[src/rtl/rmii_byte_receiver.sv]
// RMII receive deframer: preamble/SFD strip, dibit-to-byte assembly,
// 10M dibit repetition, CRS_DV toggle tolerance, frame end/error report.
module rmii_byte_receiver #(
    parameter logic [1:0] SPEED_CODE_100_MEGABIT = 2'd1,
    parameter logic [1:0] SPEED_CODE_10_MEGABIT  = 2'd0,
    parameter int         PREAMBLE_MIN_DIBITS    = 4
) (
    input  logic       clock,
    input  logic       reset_n,
    input  logic [1:0] rmii_rxd,
    input  logic       rmii_crs_dv,
    input  logic       rmii_rx_er,
    input  logic [1:0] speed_code,
    output logic [8:0] data,
    output logic       data_valid,
    output logic       frame_end,
    output logic       frame_error
);

    typedef enum logic [1:0] {
        S_IDLE,
        S_PREAMBLE,
        S_DATA,
        S_DROP
    } state_t;

    localparam logic [7:0] PRE_MIN = 8'(PREAMBLE_MIN_DIBITS);

    state_t     state;
    logic       slow;
    logic [3:0] sample_count;
    logic [7:0] pre_count;
    logic [7:0] shift_byte;
    logic [1:0] index;
    logic [1:0] hold;
    logic       low_seen;
    logic       err_flag;
    logic       first_flag;

    logic       strobe;
    logic [7:0] one_shift;
    logic [7:0] held_shift;
    logic [7:0] two_shift;

    assign strobe     = !slow || (sample_count == 4'd4);
    assign one_shift  = {rmii_rxd, shift_byte[7:2]};
    assign held_shift = {hold, shift_byte[7:2]};
    assign two_shift  = {rmii_rxd, held_shift[7:2]};

    always_ff @(posedge clock) begin
        if (!reset_n) begin
            state        <= S_IDLE;
            slow         <= 1'b0;
            sample_count <= 4'd0;
            pre_count    <= 8'd0;
            shift_byte   <= 8'd0;
            index        <= 2'd0;
            hold         <= 2'd0;
            low_seen     <= 1'b0;
            err_flag     <= 1'b0;
            first_flag   <= 1'b0;
            data         <= 9'd0;
            data_valid   <= 1'b0;
            frame_end    <= 1'b0;
            frame_error  <= 1'b0;
        end else begin
            data_valid  <= 1'b0;
            frame_end   <= 1'b0;
            frame_error <= 1'b0;

            // Phase of the 10M sample counter is anchored to carrier rise
            if (state == S_IDLE)
                sample_count <= 4'd0;
            else if (sample_count == 4'd9)
                sample_count <= 4'd0;
            else
                sample_count <= sample_count + 4'd1;

            case (state)
                S_IDLE: begin
                    slow <= (speed_code != SPEED_CODE_100_MEGABIT) &&
                            (speed_code == SPEED_CODE_10_MEGABIT);
                    if (rmii_crs_dv) begin
                        state      <= S_PREAMBLE;
                        pre_count  <= 8'd0;
                        err_flag   <= 1'b0;
                        first_flag <= 1'b1;
                        low_seen   <= 1'b0;
                        index      <= 2'd0;
                    end
                end

                S_PREAMBLE: begin
                    if (strobe) begin
                        if (!rmii_crs_dv) begin
                            state <= S_IDLE;
                        end else begin
                            case (rmii_rxd)
                                2'b00: begin
                                    if (pre_count != 8'd0) begin
                                        state    <= S_DROP;
                                        low_seen <= 1'b0;
                                    end
                                end
                                2'b01: begin
                                    if (pre_count != 8'hFF)
                                        pre_count <= pre_count + 8'd1;
                                end
                                2'b11: begin
                                    low_seen <= 1'b0;
                                    if (pre_count >= PRE_MIN) begin
                                        state <= S_DATA;
                                        index <= 2'd0;
                                    end else begin
                                        state <= S_DROP;
                                    end
                                end
                                default: begin
                                    state    <= S_DROP;
                                    low_seen <= 1'b0;
                                end
                            endcase
                        end
                    end
                end

                S_DATA: begin
                    if (strobe) begin
                        if (rmii_rx_er)
                            err_flag <= 1'b1;
                        if (rmii_crs_dv && !low_seen) begin
                            shift_byte <= one_shift;
                            index      <= index + 2'd1;
                            if (index == 2'd3) begin
                                data       <= {first_flag, one_shift};
                                data_valid <= 1'b1;
                                first_flag <= 1'b0;
                            end
                        end else if (rmii_crs_dv) begin
                            // Commit held dibit and current one together
                            shift_byte <= two_shift;
                            index      <= index + 2'd2;
                            low_seen   <= 1'b0;
                            if (index == 2'd3) begin
                                data       <= {first_flag, held_shift};
                                data_valid <= 1'b1;
                                first_flag <= 1'b0;
                            end else if (index == 2'd2) begin
                                data       <= {first_flag, two_shift};
                                data_valid <= 1'b1;
                                first_flag <= 1'b0;
                            end
                        end else if (!low_seen) begin
                            hold     <= rmii_rxd;
                            low_seen <= 1'b1;
                        end else begin
                            frame_end   <= 1'b1;
                            frame_error <= err_flag || rmii_rx_er ||
                                           (index != 2'd0);
                            low_seen    <= 1'b0;
                            state       <= S_IDLE;
                        end
                    end
                end

                S_DROP: begin
                    if (strobe) begin
                        if (rmii_crs_dv) begin
                            low_seen <= 1'b0;
                        end else if (low_seen) begin
                            low_seen <= 1'b0;
                            state    <= S_IDLE;
                        end else begin
                            low_seen <= 1'b1;
                        end
                    end
                end

                default: state <= S_IDLE;
            endcase
        end
    end

endmodule

[config.mk]
export PLATFORM = ihp-sg13g2
export DESIGN_NAME = rmii_byte_receiver
export DESIGN_NICKNAME = d
export VERILOG_FILES = /design/src/rtl/rmii_byte_receiver.sv
export SDC_FILE = /design/constraint.sdc
export NUM_CORES = 1
export LEC_CHECK = 0
export ABC_AREA = 1
export BUFFER_PORTS_ARGS = -buffer_cell sg13g2_buf_2
export CORE_ASPECT_RATIO = 0.75
export CORE_MARGIN = 25
export CORE_UTILIZATION = 59
export CTS_CLUSTER_DIAMETER = 150
export DETAILED_ROUTE_END_ITERATION = 10
export GPL_TIMING_DRIVEN = 0
export PLACE_DENSITY = 0.81
export SYNTH_ARGS = -nofsm -noshare
export SYNTH_HDL_FRONTEND = slang
export SYNTH_SLANG_ARGS = --single-unit
[constraint.sdc]
create_clock -name clock -period 1.2 [get_ports clock]
set_input_delay 0.18 -clock clock [delete_from_list [all_inputs] [get_ports clock]]
set_output_delay 0.18 -clock clock [all_outputs]
set_load 0.05 [all_outputs]
==> flow_metrics.env <==
export IMPL_cp_start_kind="register"
export IMPL_grt_pass1_vias=1988
export IMPL_io_pins=20
export IMPL_gr_usage_metal3_pct=9.43
export IMPL_finalCriticalPeriod_ns=1.15
export IMPL_grt_max_degree=9
export IMPL_dr_pass1_iters=4
export IMPL_cp_arrival_ns=1.25
export IMPL_start_util_pct=62.4
export IMPL_max_cap_viol_count=0
export IMPL_yosys_register_bits=40
export IMPL_clk_latency_ns=0.23
export IMPL_cts_made_buffers=9
export IMPL_hold_viol=0
export IMPL_crit_fanout=4
export IMPL_dieArea_mm2=0.0176
export IMPL_netlist_area_mm2=0.00401
export IMPL_n_antenna_cell=0
export IMPL_end_kind="register"
export IMPL_cts_tree="built"
export IMPL_busiest_layer="Metal2"
export IMPL_port_buffers=17
export IMPL_synth_area_per_cell_um2=13.9
export IMPL_routed_wl_um=7490
export IMPL_num_vias=2095
export IMPL_ys_types=24
export IMPL_via_per_inst=5.46
export IMPL_status="complete, no violations"
export IMPL_grt_pass1_wl_um=11500
export IMPL_drv_slew=0
export IMPL_grt_overflow_total=0
export IMPL_dp_hpwl_um=5480
export IMPL_clk_pin_slew_worst_paths_ns=0.04
export IMPL_finalWeightedCongestion=0.464
export IMPL_synth_cells=289
export IMPL_relSlewSlack_pct=90.6
export IMPL_hold_worst_slack_ns=0.0926
export IMPL_nets=394
export IMPL_cts_sinks=40
export IMPL_final_area_mm2=0.00496
export IMPL_clock_skew_final_ns=0.00658
export IMPL_power_leakage_nw=118
export IMPL_die_h_um=121
export IMPL_wl_per_cell_um=19.5
export IMPL_yosysWarnings=1
export IMPL_setup_viol_count_final=0
export IMPL_grtUsageTotal_pct=5.76
export IMPL_nFillCells=290
export IMPL_h_tree_depth=3
export IMPL_antenna_found_initial=0
export IMPL_power_density_mw_per_mm2=724
export IMPL_die_w_um=145
export IMPL_irDropWorstVdd_uv=5880
export IMPL_drt_initial_drc_count=167
export IMPL_drv_fanout=0
export IMPL_cts_max_path_buffers=2
export IMPL_rows=18
export IMPL_place_area_mm2=0.00451
export IMPL_min_period_over_period_pct=95.9
export IMPL_ant_nets=0
export IMPL_coreArea_mm2=0.00643
export IMPL_hold_class="in2reg"
export IMPL_critPathKind="reg2reg"
export IMPL_power_total_mw=3.59
export IMPL_worst_pin_slew_ns=0.236
export IMPL_final_util_pct=77.0
export IMPL_drc=0
export IMPL_use_metal2_pct=14.2
export IMPL_taps=0
export IMPL_required_ns=1.30
export IMPL_syn2layout_area_growth_pct=23.5
export IMPL_drive_gt1_share_pct=17.7
export IMPL_root_buffer="buf_4"
export IMPL_ys_seq_area_share_pct=48.8
export IMPL_grt_util_metal4_pct=0.0806
export IMPL_max_freq_ghz=0.869
==> kinds of logic after synthesis <==
kind of cell | count (synthesis) | share of synthesized area [%]
flops | 40 | 48.8
other cells | 1 | 0.181
xor+xnor | 2 | 0.724
buf+inv | 42 | 7.33
simple gates | 137 | 27.7
compound gates | 67 | 15.2
==> cells in the mapped netlist <==
library cell / n / area share [%]
nand3b_1: 1 / 0.32
nor3_1: 12 / 2.7
a21oi_1: 43 / 9.7
nand3_1: 16 / 3.6
nand2_2: 2 / 0.54
xor2_1: 1 / 0.36
nand2b_1: 5 / 1.1
o21ai_1: 23 / 5.2
tiehi: 1 / 0.18
nor2b_2: 1 / 0.32
dfrbpq_1: 40 / 49
xnor2_1: 1 / 0.36
nand2_1: 41 / 7.4
nor2_1: 48 / 8.7
inv_1: 33 / 4.5
a22oi_1: 1 / 0.27
buf_8: 3 / 1.8
nor2_2: 2 / 0.54
nor4_1: 2 / 0.54
buf_1: 3 / 0.54
inv_2: 3 / 0.54
nand4_1: 3 / 0.81
nor3_2: 1 / 0.41
nor2b_1: 3 / 0.68
==> final cells by class <==
| cell class | count | area (um2) | share of cell area, % |
|---|---|---|---|
| repair buffers | 47 | 441 | 8.90 |
| clock buffers | 9 | 131 | 2.64 |
| tie cells | 40 | 290 | 5.86 |
| multi-input cells | 206 | 1820 | 36.7 |
| inverters | 36 | 214 | 4.32 |
| flip-flops and latches | 40 | 1970 | 39.8 |
| plain buffers | 6 | 92.5 | 1.87 |
==> power by group <==
| group | total, mW | internal (mW) | switching (mW) |
|---|---|---|---|
| combinational | 0.899 | 0.344 | 0.555 |
| clock | 0.566 | 0.275 | 0.292 |
| sequential | 2.12 | 2.02 | 0.103 |
| total | 3.59 | 2.64 | 0.949 |
==> flip-flops by register name, summed over array words and instances, names as in the netlist <==
| register | flops |
|---|---|
| index | 2 |
| shift_byte | 6 |
| slow | 1 |
| frame_error | 1 |
| low_seen | 1 |
| frame_end | 1 |
| pre_count | 8 |
| data_valid | 1 |
| state | 2 |
| hold | 2 |
| sample_count | 4 |
| first_flag | 1 |
| err_flag | 1 |
| data | 9 |
==> layer usage <==
metal / up-vias / wire (um)
Metal1: 1130 / -
Metal2: 894 / 3760
Metal3: 71 / 3370
Metal4: 0 / 363
Metal5: - / 0
==> worst paths after layout <==
path / start / to / slack, ns / cells past startpoint
min reg2reg: sample_count[0] / sample_count[0] / 0.27 / 1
max reg2reg: pre_count[1] / pre_count[6] / 0.05 / 8
min: rmii_crs_dv / frame_end / 0.09 / 2
max: pre_count[1] / pre_count[6] / 0.05 / 8
==> metrics by stage <==
stage                     setup TNS [ns]  std cells  setup slack [ns]
after detailed placement           -4.89        354            -0.410
after global placement            -0.451        345           -0.0742
final                                  0        384            0.0486
after floorplan                        0        328             0.143
after CTS                        -0.0315        366           -0.0315
after global routing              -0.152        384           -0.0577
==> worst max-delay path: stages, from the launching register on <==
cell and delay, ns:
dfrbpq_2 0.21, nand3_1 0.15, buf_1 0.10, buf_1 0.11, nor4_2 0.16, nor2_1 0.06
nor3_1 0.08, nand3_1 0.08, a21oi_1 0.08
==> placed cells by master, fill, tap and decap left out <==
cell | Yosys | layout
nand2_2 | 2 | 7
nand3_1 | 16 | 16
buf_8 | 3 | 7
buf_2 | 0 | 19
nor4_1 | 2 | 1
nand4_1 | 3 | 3
nor2_1 | 48 | 40
dfrbpq_1 | 40 | 34
tiehi | 1 | 40
nor2b_1 | 3 | 3
nand2b_1 | 5 | 5
nor2b_2 | 1 | 1
buf_1 | 3 | 27
inv_2 | 3 | 4
nor2_2 | 2 | 10
dfrbpq_2 | 0 | 6
nor4_2 | 0 | 1
nand2_1 | 41 | 36
buf_4 | 0 | 9
inv_1 | 33 | 30
o21ai_1 | 23 | 23
xnor2_1 | 1 | 1
a21oi_1 | 43 | 43
nor3_1 | 12 | 11
xor2_1 | 1 | 1
inv_4 | 0 | 2
nor3_2 | 1 | 2
a22oi_1 | 1 | 1
nand3b_1 | 1 | 1
==> what timing repair did <==
item	4_1_cts	5_1_grt
pin swaps	3	9
hold buffers	0	0
gates resized for setup	15	25
setup buffers	3	18
setup endpoints to repair	22	23
No activity file was read; power rests on OpenSTA's default activity.
